<file path="src/rtl/aquarium_pump_sequencer.sv">
// Hot/cold aquarium pump sequencer: arbitrates two level requests onto one pump with a valve dead time.
// Latency: decisions made on a clk edge show up on the registered outputs at that same edge (one clk after sampling).
// Backpressure: none; requests are levels, a request ignored in DEAD/RUN/FAULT is simply re-evaluated from IDLE.
module aquarium_pump_sequencer #(
    parameter int TICK_DIV  = 50000000,
    parameter int MIN_ON    = 5,
    parameter int DEAD_TIME = 2,
    parameter int MAX_RUN   = 60
) (
    input  logic       clk,
    input  logic       clr,
    input  logic       req_hot,
    input  logic       req_cold,
    input  logic       water_ok,
    input  logic       fault_clr,
    output logic       valve_hot,
    output logic       valve_cold,
    output logic       pump_en,
    output logic       fault,
    output logic       busy,
    output logic [2:0] state
);

    localparam int PW = (TICK_DIV > 1) ? $clog2(TICK_DIV) : 1;
    localparam int TW = $clog2(MAX_RUN + 1);

    typedef enum logic [2:0] {
        S_IDLE     = 3'd0,
        S_DEAD     = 3'd1,
        S_RUN_HOT  = 3'd2,
        S_RUN_COLD = 3'd3,
        S_FAULT    = 3'd4
    } state_t;

    state_t        state_q;
    state_t        state_d;
    logic [PW-1:0] presc;
    logic          tick;
    logic [TW-1:0] timer;
    logic          grant_hot;     // 1 = hot side granted, 0 = cold side
    logic          grant_hot_d;
    logic          last_hot;      // side that most recently entered RUN
    logic          last_hot_d;
    logic          granted_req;

    assign tick        = (presc == PW'(TICK_DIV - 1));
    assign granted_req = grant_hot ? req_hot : req_cold;
    assign state       = state_q;

    // Free-running prescaler, independent of the sequencer state.
    always_ff @(posedge clk or negedge clr) begin
        if (!clr) begin
            presc <= '0;
        end else if (tick) begin
            presc <= '0;
        end else begin
            presc <= presc + PW'(1);
        end
    end

    // Per-state tick timer: cleared on any state change, saturates at MAX_RUN.
    always_ff @(posedge clk or negedge clr) begin
        if (!clr) begin
            timer <= '0;
        end else if (state_d != state_q) begin
            timer <= '0;
        end else if (tick && (timer < TW'(MAX_RUN))) begin
            timer <= timer + TW'(1);
        end
    end

    // Next-state, grant latch and fairness bookkeeping.
    always_comb begin
        state_d     = state_q;
        grant_hot_d = grant_hot;
        last_hot_d  = last_hot;
        case (state_q)
            S_IDLE: begin
                if (water_ok && (req_hot || req_cold)) begin
                    state_d = S_DEAD;
                    if (req_hot && !req_cold) begin
                        grant_hot_d = 1'b1;
                    end else if (!req_hot && req_cold) begin
                        grant_hot_d = 1'b0;
                    end else begin
                        grant_hot_d = !last_hot;   // tie: serve the side not served last
                    end
                end
            end
            S_DEAD: begin
                if (!water_ok || !granted_req) begin
                    state_d = S_IDLE;
                end else if (timer >= TW'(DEAD_TIME)) begin
                    state_d    = grant_hot ? S_RUN_HOT : S_RUN_COLD;
                    last_hot_d = grant_hot;
                end
            end
            S_RUN_HOT, S_RUN_COLD: begin
                // Interlock beats minimum-on time, which beats the over-run fault.
                if (!water_ok) begin
                    state_d = S_IDLE;
                end else if (!granted_req && (timer >= TW'(MIN_ON))) begin
                    state_d = S_IDLE;
                end else if (timer >= TW'(MAX_RUN)) begin
                    state_d = S_FAULT;
                end
            end
            S_FAULT: begin
                if (fault_clr) begin
                    state_d = S_IDLE;
                end
            end
            default: begin
                state_d = S_IDLE;
            end
        endcase
    end

    // State, grant and registered outputs decoded from the next state so they change together.
    always_ff @(posedge clk or negedge clr) begin
        if (!clr) begin
            state_q    <= S_IDLE;
            grant_hot  <= 1'b0;
            last_hot   <= 1'b0;
            valve_hot  <= 1'b0;
            valve_cold <= 1'b0;
            pump_en    <= 1'b0;
            fault      <= 1'b0;
            busy       <= 1'b0;
        end else begin
            state_q    <= state_d;
            grant_hot  <= grant_hot_d;
            last_hot   <= last_hot_d;
            valve_hot  <= (state_d == S_RUN_HOT)  || ((state_d == S_DEAD) && grant_hot_d);
            valve_cold <= (state_d == S_RUN_COLD) || ((state_d == S_DEAD) && !grant_hot_d);
            pump_en    <= (state_d == S_RUN_HOT)  || (state_d == S_RUN_COLD);
            fault      <= (state_d == S_FAULT);
            busy       <= (state_d != S_IDLE);
        end
    end

endmodule

</file>
<file path="config.mk">
export PLATFORM = asap7
export DESIGN_NAME = aquarium_pump_sequencer
export DESIGN_NICKNAME = d
export VERILOG_FILES = /design/src/rtl/aquarium_pump_sequencer.sv
export SDC_FILE = /design/constraint.sdc
export NUM_CORES = 1
export LEC_CHECK = 0
export ABC_AREA = 1
export ABC_CLOCK_PERIOD_IN_PS = 329
export BUFFER_PORTS_ARGS = -buffer_cell BUFx2_ASAP7_75t_R
export CORE_AREA = 1.2 1.2 11.6 11.8
export CORNER = TC
export DETAILED_ROUTE_END_ITERATION = 12
export DIE_AREA = 0 0 12.8 13
export PLACE_DENSITY = 0.56
export SLEW_MARGIN = 20
export SYNTH_ARGS = -nofsm -noshare
export SYNTH_HDL_FRONTEND = slang
export SYNTH_SLANG_ARGS = --single-unit
</file>
<file path="constraint.sdc">
# times in ps, capacitances in fF
create_clock -name clk -period 329 [get_ports clk]
set_clock_uncertainty 10 [all_clocks]
set_input_delay 16.45 -clock clk [delete_from_list [all_inputs] [get_ports clk]]
set_output_delay 16.45 -clock clk [all_outputs]
set_load 1 [all_outputs]
</file>
==> metrics.yaml, run 1 <==
status: "completed"
die-area_um2: 166
worstMarginPinSlew_ps: 177
busiest_layer: "M2"
dr.first_iter.drc_count: 7
firstDrtPassIters: 2
port_buffers: 13
nets: 322
synth.cell_area_um2: 35.0
power_density_mw_per_mm2: 4820
synthXorXnorAreaFrac_pct: 6.42
fp.dieW_um: 12.8
cp-end-kind: "flip-flop"
grt_max_degree: 38
cts_buffers: 5
core.rowCount: 38
post_drt_wl_per_cell_um: 1.34
vias: 2084
reg2reg_to: "timer[0]"
maxCapViolCount: 0
period_share_pct: 90.6
fmax_ghz: 3.36
cpMaxStageDelayCell: "DFFASRHQNx1"
ys_top_cells_by_area: "DFFASRHQNx1, NOR2x1, NAND2x1"
start_kind: "flip-flop"
track_usage_pct: 4.16
seq_area_frac_synth_pct: 43.4
setup_ws_ps: 30.9
clkTransAtPathRegs_ps: 39
grt-ovfl-total: 0
grt_use_m4_pct: 1.31
boundaryPins: 14
final_cell_mix: "DFFASRHQNx1, TIEHIx1, NOR2x1"
h-tree-depth: 2
r2r_cells: 7
slew_headroom_pct: 44.7
fin_crit_ps: 298
tritoncts: "built"
peakVddDrop_v: 0.00180
grtUsagem3_pct: 8.73
crit_arrival_ps: 327
yosys_warnings: 1
diodes: 0
cts_root_buf: "BUFx2"
yosys.area_share.simple_pct: 34.1
path_cells: "NOR2x2 -> NAND2x2 -> NOR3x1 -> NAND2x2 -> NOR3x1 -> XOR2x2 -> NOR2x2"
p_leak_nw: 28.4
vias_per_cell: 5.30
regToRegStartpoint: "presc[0]"
hold_viol: 0
synth_adder_area_share_pct: 0
syn_avg_cell_area_um2: 0.140
grt_pass1_wl_um: 915
tns_ps: 0
setup_viol: 0
wl_um: 525
place.gp.congestion: 0.491
whs_ps: 3.46
pre_cts_ws_ps: 34.0
cts.sinks: 40
synth_top_area_cell: "DFFASRHQNx1"
core_area_um2: 106
setup.worst_path.class: "flip-flop to flip-flop"
detail-route-antenna-nets: 0
clock_path_buffers: 2
synth.distinct_cells: 28
rrSetupSlack_ps: 31
synth_comb_area_leader: "simple AND/OR/NAND/NOR gates"
grt_pass1_vias: 2071
use_m2_pct: 9.38
slowest_delay_ps: 80
areaGrowthSynthToFinish_pct: 17.7
final_util_pct: 38.9
start_util_pct: 33.1
synth_top_area_share_pct: 43.4
rsz0062_at_grt: "no"
finalMaxSlewViolations: 0
drc_errors: 0
die_h_um: 13
synth_compound_area_share_pct: 9.88
synth_cells: 249
min_path_type: "input port to async pin"
ys_seq_elements: 40
cp_max_fo: 6
insertion_delay_ps: 55
dp_hpwl_um: 404
drive_gt1_share_pct: 23.3
required_ps: 358
==> metrics by stage <==
stage | std cells | cell area [µm²] | power (mW)
floorplan | 288 | 36.7 | 0.112
global placement | 377 | 39.9 | 0.120
detailed placement | 377 | 39.9 | 0.120
CTS | 392 | 41.1 | 0.201
global route | 393 | 41.2 | 0.207
finish | 393 | 41.2 | 0.198
==> worst max-delay path, delay by kind of cell, from the launching register on <==
family / cells / cell delay, ps
xor+xnor: 1 / 44
flops: 1 / 80
simple gates: 6 / 147
==> power breakdown <==
part	internal, mW	leakage [nW]	switching (mW)
combinational	0.00954	21.6	0.0183
sequential	0.0885	6.01	0.00165
clock	0.0324	0.793	0.0480
==> kinds of logic after synthesis <==
kind of cell / Yosys count
AND/OR/NAND/NOR: 119
buffers and inverters: 44
AO/OA/AOI/OAI: 31
flip-flops: 40
XOR/XNOR: 14
other: 1
==> worst max path at each step <==
| stage | endpoint | slack (ps) | startpoint |
|---|---|---|---|
| after CTS | timer[0] | 29 | presc[0] |
| after global routing | timer[0] | 17 | presc[0] |
| after floorplan | timer[0] | 47 | presc[0] |
| final | timer[0] | 31 | presc[0] |
| after global placement | presc[21] | 38 | presc[0] |
| after detailed placement | timer[0] | 34 | presc[0] |
==> layout make-up <==
class	count	area [µm²]
Inverter	41	1.90
Clock inverter	1	0.0729
Fill cell	524	64.6
Multi-Input combinational cell	164	17.6
Clock buffer	7	0.642
Sequential cell	40	15.2
Tap cell	76	2.22
Tie cell	40	1.75
Timing Repair Buffer	24	1.79
==> metal layers <==
layer  share of wire (%)  wire length (µm)
M7                     0                 0
M6                     0                 0
M5                  0.95                 5
M4                   4.2                22
M3                    50               264
M2                    44               233
==> sequential cells by signal, indices dropped and copies added (netlist names) <==
register	count
busy	1
fault	1
grant_hot	1
last_hot	1
presc	26
pump_en	1
state	1
timer	6
valve_cold	1
valve_hot	1
==> what timing repair did <==
action | in CTS | in global routing
endpoints found under the hold margin | 42 | 1
setup buffers | 0 | 0
gates resized for setup | 0 | 0
hold buffers | 7 | 1
==> synth_stat cells, drive strengths merged <==
cell and number:
NOR3 7, BUF 3, INV 41, OR4 3
NAND2 33, DFFASRHQN 40, XOR2 12, TIEHI 1
AO21 5, NOR2 43, AND3 12, AO22 1
AND2 9, AOI21 10, AND4 2, OAI21 13
OR2 2, OA21 2, XNOR2 2, NAND3 6
OR3 2
No activity file was read; power rests on OpenSTA's default activity.
==> run 2: changes to the inputs <==
--- a/config.mk
+++ b/config.mk
@@ -7,8 +7,9 @@
 export LEC_CHECK = 0
 export ABC_AREA = 1
-export ABC_CLOCK_PERIOD_IN_PS = 329
+export ABC_CLOCK_PERIOD_IN_PS = 363
 export BUFFER_PORTS_ARGS = -buffer_cell BUFx2_ASAP7_75t_R
 export CORE_AREA = 1.2 1.2 11.6 11.8
 export CORNER = TC
+export CTS_CLUSTER_SIZE = 25
 export DETAILED_ROUTE_END_ITERATION = 12
 export DIE_AREA = 0 0 12.8 13
==> constraint.sdc (replaced) <==
# times in ps, capacitances in fF
create_clock -name clk -period 363 [get_ports clk]
set_clock_uncertainty 10 [all_clocks]
set_input_delay 18.15 -clock clk [delete_from_list [all_inputs] [get_ports clk]]
set_output_delay 18.15 -clock clk [all_outputs]
set_load 5 [all_outputs]
==> metrics.yaml, run 2 (synthesis gave the netlist of run 1 again) <==
vias_per_cell: 5.38  # was 5.30
power_density_mw_per_mm2: 4460  # was 4820 mW/mm²
cts.sinks: 40  # unchanged
grt_max_degree: 41  # was 38
setup.worst_path.class: "flip-flop to flip-flop"  # unchanged
cpMaxStageDelayCell: "DFFASRHQNx1"  # unchanged
boundaryPins: 14  # unchanged
fin_area_um2: 40.7  # was 41.2 µm²
wl_m4_um: 22  # unchanged
core_area_um2: 106  # unchanged
fill_cells: 543  # was 524
cp_max_fo: 6  # unchanged
place_inst: 374  # was 377
track_usage_pct: 4.22  # was 4.16%
slowest_delay_ps: 80  # about the same
setup_viol: 0  # unchanged
multi_input_area_um2: 17.6  # unchanged
top_register: "presc"  # unchanged
drc_errors: 0  # unchanged
insertion_delay_ps: 54  # was 55 ps
fp.dieW_um: 12.8  # unchanged
cp-end-kind: "flip-flop"  # unchanged
start_kind: "flip-flop"  # unchanged
clock_path_buffers: 2  # unchanged
start_util_pct: 33.1  # unchanged
worstMarginPinSlew_ps: 196  # was 177 ps
port_buffers: 13  # unchanged
dp_hpwl_um: 404  # about the same
status: "finished with violations"  # was completed
reg_top3: "presc: 26 flops, timer: 6 flops"  # unchanged
fmax_ghz: 3.34  # was 3.36 GHz
finalMaxSlewViolations: 0  # unchanged
h-tree-depth: 2  # unchanged
critPathBufInv: 0  # unchanged
min_path_type: "input port to async pin"  # unchanged
grt-ovfl-total: 0  # unchanged
dr.first_iter.drc_count: 19  # was 7
detail-route-antenna-nets: 0  # unchanged
hold_viol: 8  # was 0
cts_buffers: 5  # unchanged
die-area_um2: 166  # unchanged
areaGrowthSynthToFinish_pct: 16.3  # was 17.7%
path_cells: "NOR2x2 -> NAND2x2 -> NOR3x1 -> NAND2x2 -> NOR3x1 -> XOR2x2 -> NOR2x2"  # unchanged
placed_area_um2: 39.6  # was 39.9 µm²
wl_m2_um: 232  # was 233 µm
grt_pass1_vias: 2022  # was 2071
crit_arrival_ps: 327  # about the same
wl_m3_um: 268  # was 264 µm
rsz0062_at_grt: "no"  # unchanged
slew_headroom_pct: 38.7  # was 44.7%
cts_root_buf: "BUFx2"  # unchanged
place.gp.congestion: 0.502  # was 0.491
final_cell_mix: "DFFASRHQNx1, TIEHIx1, NOR2x1"  # unchanged
wl_um: 530  # was 525 µm
vias: 2081  # was 2084
nets: 316  # was 322
required_ps: 390  # was 358 ps
clkTransAtPathRegs_ps: 37  # was 39 ps
tns_ps: 0  # unchanged
post_drt_wl_per_cell_um: 1.37  # was 1.34 µm
maxCapViolCount: 0  # unchanged
p_leak_nw: 27.5  # was 28.4 nW
firstDrtPassIters: 2  # unchanged
tritoncts: "built"  # unchanged
cp_top_family: "simple AND/OR/NAND/NOR gates"  # unchanged
largest_reg_flops: 26  # unchanged
drive_gt1_share_pct: 21.9  # was 23.3%
grt_pass1_wl_um: 918  # was 915 µm
core.rowCount: 38  # unchanged
peakVddDrop_v: 0.00184  # was 0.00180 V
violations: "hold timing"
die_h_um: 13  # unchanged
ff_latch_area_um2: 15.2  # unchanged
final_cells: 387  # was 393
diodes: 0  # unchanged
fin_crit_ps: 300  # was 298 ps
period_share_pct: 82.5  # was 90.6%
whs_ps: -9.50  # was 3.46 ps
run 2: cell count changes in the layout (fill, tap and decap cells not counted), sizes merged:
cell,before,now
BUF,31,25
run 2: final timing paths:
path,startpoint,endpoint,slack [ps],cells after the start
worst max-delay path,presc[0],timer[0],63,7
worst min-delay path,clr,timer[2],-10,2
worst max register to register,presc[0],timer[0],63,7
worst min register to register,presc[0],presc[0],46,0
max in group asynchronous,clr,timer[0],300,2
min in group clk,req_cold,grant_hot,4,4
run 2: final cells by class:
class                           count  share of cell area (%)
Clock inverter                      1                   0.179
Clock buffer                        7                    1.58
Timing Repair Buffer               18                    3.22
Sequential cell                    40                    37.3
Tie cell                           40                    4.30
Inverter                           41                    4.66
Tap cell                           76                    5.45
Multi-Input combinational cell    164                    43.4
run 2: metal layers:
layer / GRT usage, % / vias to the layer above / share of wire (%)
M7: 0 / - / 0
M6: 0 / 0 / 0
M5: 0.898 / 0 / 1.1
M4: 1.31 / 11 / 4.2
M3: 8.55 / 49 / 51
M2: 9.75 / 1169 / 44
M1: - / 852 / -
run 2: where the power goes:
group	leakage [nW]	total, mW	switching, mW	internal, mW
sequential	6.01	0.0817	0.00152	0.0802
clock	0.793	0.0723	0.0429	0.0294
combinational	20.7	0.0277	0.0192	0.00844
total	27.5	0.182	0.0636	0.118
run 2: through the flow:
stage / worst slack (ps) / utilization [%] / power [mW]
finish: 63.5 / 38.5 / 0.182
global route: 49.5 / 38.5 / 0.190
CTS: 61.5 / 38.4 / 0.184
detailed placement: 66.9 / 37.4 / 0.112
global placement: 71.0 / 37.4 / 0.112
floorplan: 79.9 / - / 0.105
run 2: what timing repair did:
action / in CTS / in global routing
setup buffers: 0 / 0
hold endpoints to repair: 42 / 1
gates resized for setup: 0 / 0
hold buffers: 4 / 1
==> run 3: changes to the inputs <==
Settings changed: ABC_AREA 1 to 0, ABC_CLOCK_PERIOD_IN_PS 363 to 290, CORE_AREA 1.2 1.2 11.6 11.8 to 1.2 1.2 11.1 11.3, DIE_AREA 0 0 12.8 13 to 0 0 12.3 12.5.
Clock period 363 ps to 290 ps, I/O delays scaled along.
==> metrics.yaml, run 3 <==
wl_um: 587  # was 530 µm
p_int_mw: 0.156  # was 0.118 mW
period_share_pct: 113  # was 82.5%
synth_commonest_cells: "DFFASRHQNx1, INVx1, OR3x1"  # was DFFASRHQNx1, NOR2x1, INVx1
cp_max_fo: 5  # was 6
vias_per_cell: 5.82  # was 5.38
synth_cells: 207  # was 249
yosys_warnings: 1  # unchanged
status: "finished with violations"  # unchanged
violations: "setup timing"  # was hold timing
synth_top_area_share_pct: 48.1  # was 43.4%
power_density_mw_per_mm2: 5570  # was 4460 mW/mm²
crit_arrival_ps: 355  # was 327 ps
dp_hpwl_um: 419  # was 404 µm
detail-route-antenna-nets: 0  # unchanged
final_util_pct: 43.9  # was 38.5%
cts_root_buf: "BUFx2"  # unchanged
core_area_um2: 95.5  # was 106 µm²
rsz0062_at_grt: "yes"  # was no
wl_m3_um: 301  # was 268 µm
clock_path_buffers: 2  # unchanged
setup.worst_path.class: "flip-flop to flip-flop"  # unchanged
synthXorXnorAreaFrac_pct: 5.64  # was 6.42%
synth_comb_area_leader: "simple AND/OR/NAND/NOR gates"  # unchanged
start_kind: "flip-flop"  # unchanged
placed_area_um2: 39.3  # was 39.6 µm²
fin_area_um2: 42.0  # was 40.7 µm²
top_register: "presc"  # unchanged
synth_compound_area_share_pct: 15.8  # was 9.88%
firstDrtPassIters: 3  # was 2
power.share.switching_pct: 33.1  # was 35.0%
p_switching_mw: 0.0774  # was 0.0636 mW
track_usage_pct: 4.82  # was 4.22%
drive_gt1_share_pct: 37.7  # was 21.9%
hold_viol: 0  # was 8
nets: 324  # was 316
yosys.area_share.simple_pct: 24.7  # was 34.1%
finalMaxSlewViolations: 0  # unchanged
synth.cell_area_um2: 31.5  # was 35.0 µm²
ys_top_cells_by_area: "DFFASRHQNx1, XOR2x2, AND4x1"  # was DFFASRHQNx1, NOR2x1, NAND2x1
slew_headroom_pct: 65.1  # was 38.7%
yosys_most_used_dff: "DFFASRHQNx1"  # unchanged
wl_m2_um: 234  # was 232 µm
h-tree-depth: 2  # unchanged
cts.sinks: 40  # unchanged
synth_adder_area_share_pct: 0  # unchanged
power_frac_clock_pct: 39.4  # was 39.8%
finalPower_mw: 0.234  # was 0.182 mW
grt-ovfl-total: 0  # unchanged
start_util_pct: 33.0  # was 33.1%
rrSetupSlack_ps: -37  # was 63 ps
port_buffers: 13  # unchanged
p_leak_nw: 36.3  # was 27.5 nW
vias: 2270  # was 2081
cp-end-kind: "flip-flop"  # unchanged
seq_area_frac_synth_pct: 48.1  # was 43.4%
wl_m4_um: 34  # was 22 µm
fp.dieW_um: 12.3  # was 12.8 µm
place.gp.congestion: 0.521  # was 0.502
final_cell_mix: "BUFx3, DFFASRHQNx1, TIEHIx1"  # was DFFASRHQNx1, TIEHIx1, NOR2x1
peakVddDrop_v: 0.00166  # was 0.00184 V
dr.first_iter.drc_count: 19  # unchanged
async_flop_share_pct: 100  # unchanged
drc_errors: 0  # unchanged
p_seq_share_pct: 43.7  # was 45.0%
cts_buffers: 5  # unchanged
die_h_um: 12.5  # was 13 µm
synth.distinct_cells: 29  # was 28
boundaryPins: 14  # unchanged
syn_avg_cell_area_um2: 0.152  # was 0.140 µm²
setup_ws_ps: -36.5  # was 63.5 ps
min_path_type: "input port to async pin"  # unchanged
layout_commonest_cell: "BUFx3"
combPwrFrac_pct: 17.0  # was 15.2%
insertion_delay_ps: 54  # about the same
whs_ps: 1.52  # was -9.50 ps
synth_top_area_cell: "DFFASRHQNx1"  # unchanged
core.rowCount: 36  # was 38
die-area_um2: 154  # was 166 µm²
maxCapViolCount: 0  # unchanged
synth_most_common_cell: "DFFASRHQNx1"  # unchanged
worstMarginPinSlew_ps: 112  # was 196 ps
largest_reg_flops: 26  # unchanged
areaGrowthSynthToFinish_pct: 33.2  # was 16.3%
setup_viol: 22  # was 0
fmax_ghz: 3.06  # was 3.34 GHz
grt_max_degree: 24  # was 41
post_drt_wl_per_cell_um: 1.51  # was 1.37 µm
tritoncts: "built"  # unchanged
clkTransAtPathRegs_ps: 35  # was 37 ps
grt_pass1_vias: 2105  # was 2022
diodes: 0  # unchanged
required_ps: 318  # was 390 ps
reg_top3: "presc: 26 flops, timer: 6 flops"  # unchanged
ys_seq_elements: 40  # unchanged
fin_crit_ps: 327  # was 300 ps
grt_pass1_wl_um: 962  # was 918 µm
-- run 3: cell count changes after synthesis, sizes merged, moves of 7 or more --
cell	change
NOR2	-35
NAND2	-27
AND4	+11
AOI21	-7
OR3	+13
INV	-16
-- run 3: metrics by stage --
stage	setup slack, ps	TNS, ps	instances
2_1_floorplan	-74.7	-753	246
5_1_grt	-43.3	-582	390
4_1_cts	-36.3	-455	388
3_5_place_dp	-35.0	-371	363
3_3_place_gp	-31.3	-327	363
6_report	-36.5	-429	390
-- run 3: logic make-up (layout without fill, tap and decap cells) --
family / after synthesis / after routing
simple gates: 81 / 81
other cells: 1 / 40
compound gates: 40 / 40
flops: 40 / 40
xor+xnor: 11 / 11
buf+inv: 34 / 106
-- run 3: layer usage --
layer | global-route usage (%) | share of wire [%] | vias up
M1 | - | - | 903
M2 | 10.9 | 40 | 1268
M3 | 9.98 | 51 | 80
M4 | 1.28 | 5.8 | 19
M5 | 1.20 | 2.9 | 0
M6 | 0 | 0 | 0
M7 | 0 | 0 | -
-- run 3: path summary, 6_finish.rpt --
check | from | to | cells past startpoint
worst max-delay path | presc[4] | presc[24] | 5
worst min-delay path | clr | presc[3] | 4
worst max register to register | presc[4] | presc[24] | 5
worst min register to register | presc[19] | presc[19] | 1
max in group asynchronous | clr | presc[0] | 5
min in group clk | fault_clr | fault | 5
-- run 3: power by group through the flow --
stage                     Combinational [mW]  Clock [mW]  Sequential (mW)
after floorplan                       0.0228           0            0.106
after CTS                             0.0400      0.0944            0.102
final                                 0.0397      0.0920            0.102
after global routing                  0.0420      0.0986            0.102
after global placement                0.0360           0            0.106
after detailed placement              0.0361           0            0.106
-- run 3: area by class of cell --
type	instances	area (µm²)
fill	473	53.6
sequential	40	15.2
multi-input combinational	132	14.7
timing repair buffer	74	6.42
tap	72	2.10
tie	40	1.75
inverter	25	1.09
clock buffer	7	0.714
-- run 3: worst max-delay path, cell delays in order (launching register included) --
cell	delay, ps
DFFASRHQNx1	66
OR5x1	53
OR5x1	63
OR4x1	46
OR3x1	37
XOR2x2	35
-- run 3: repair_timing --
item                                    4_1_cts  5_1_grt
hold endpoints to repair                     43        0
pin swaps                                    18        8
endpoints found under the setup margin       20       22
resized for setup                             5        2
hold buffers                                 10        0
gates cloned                                  1        0
setup buffers                                 7        2
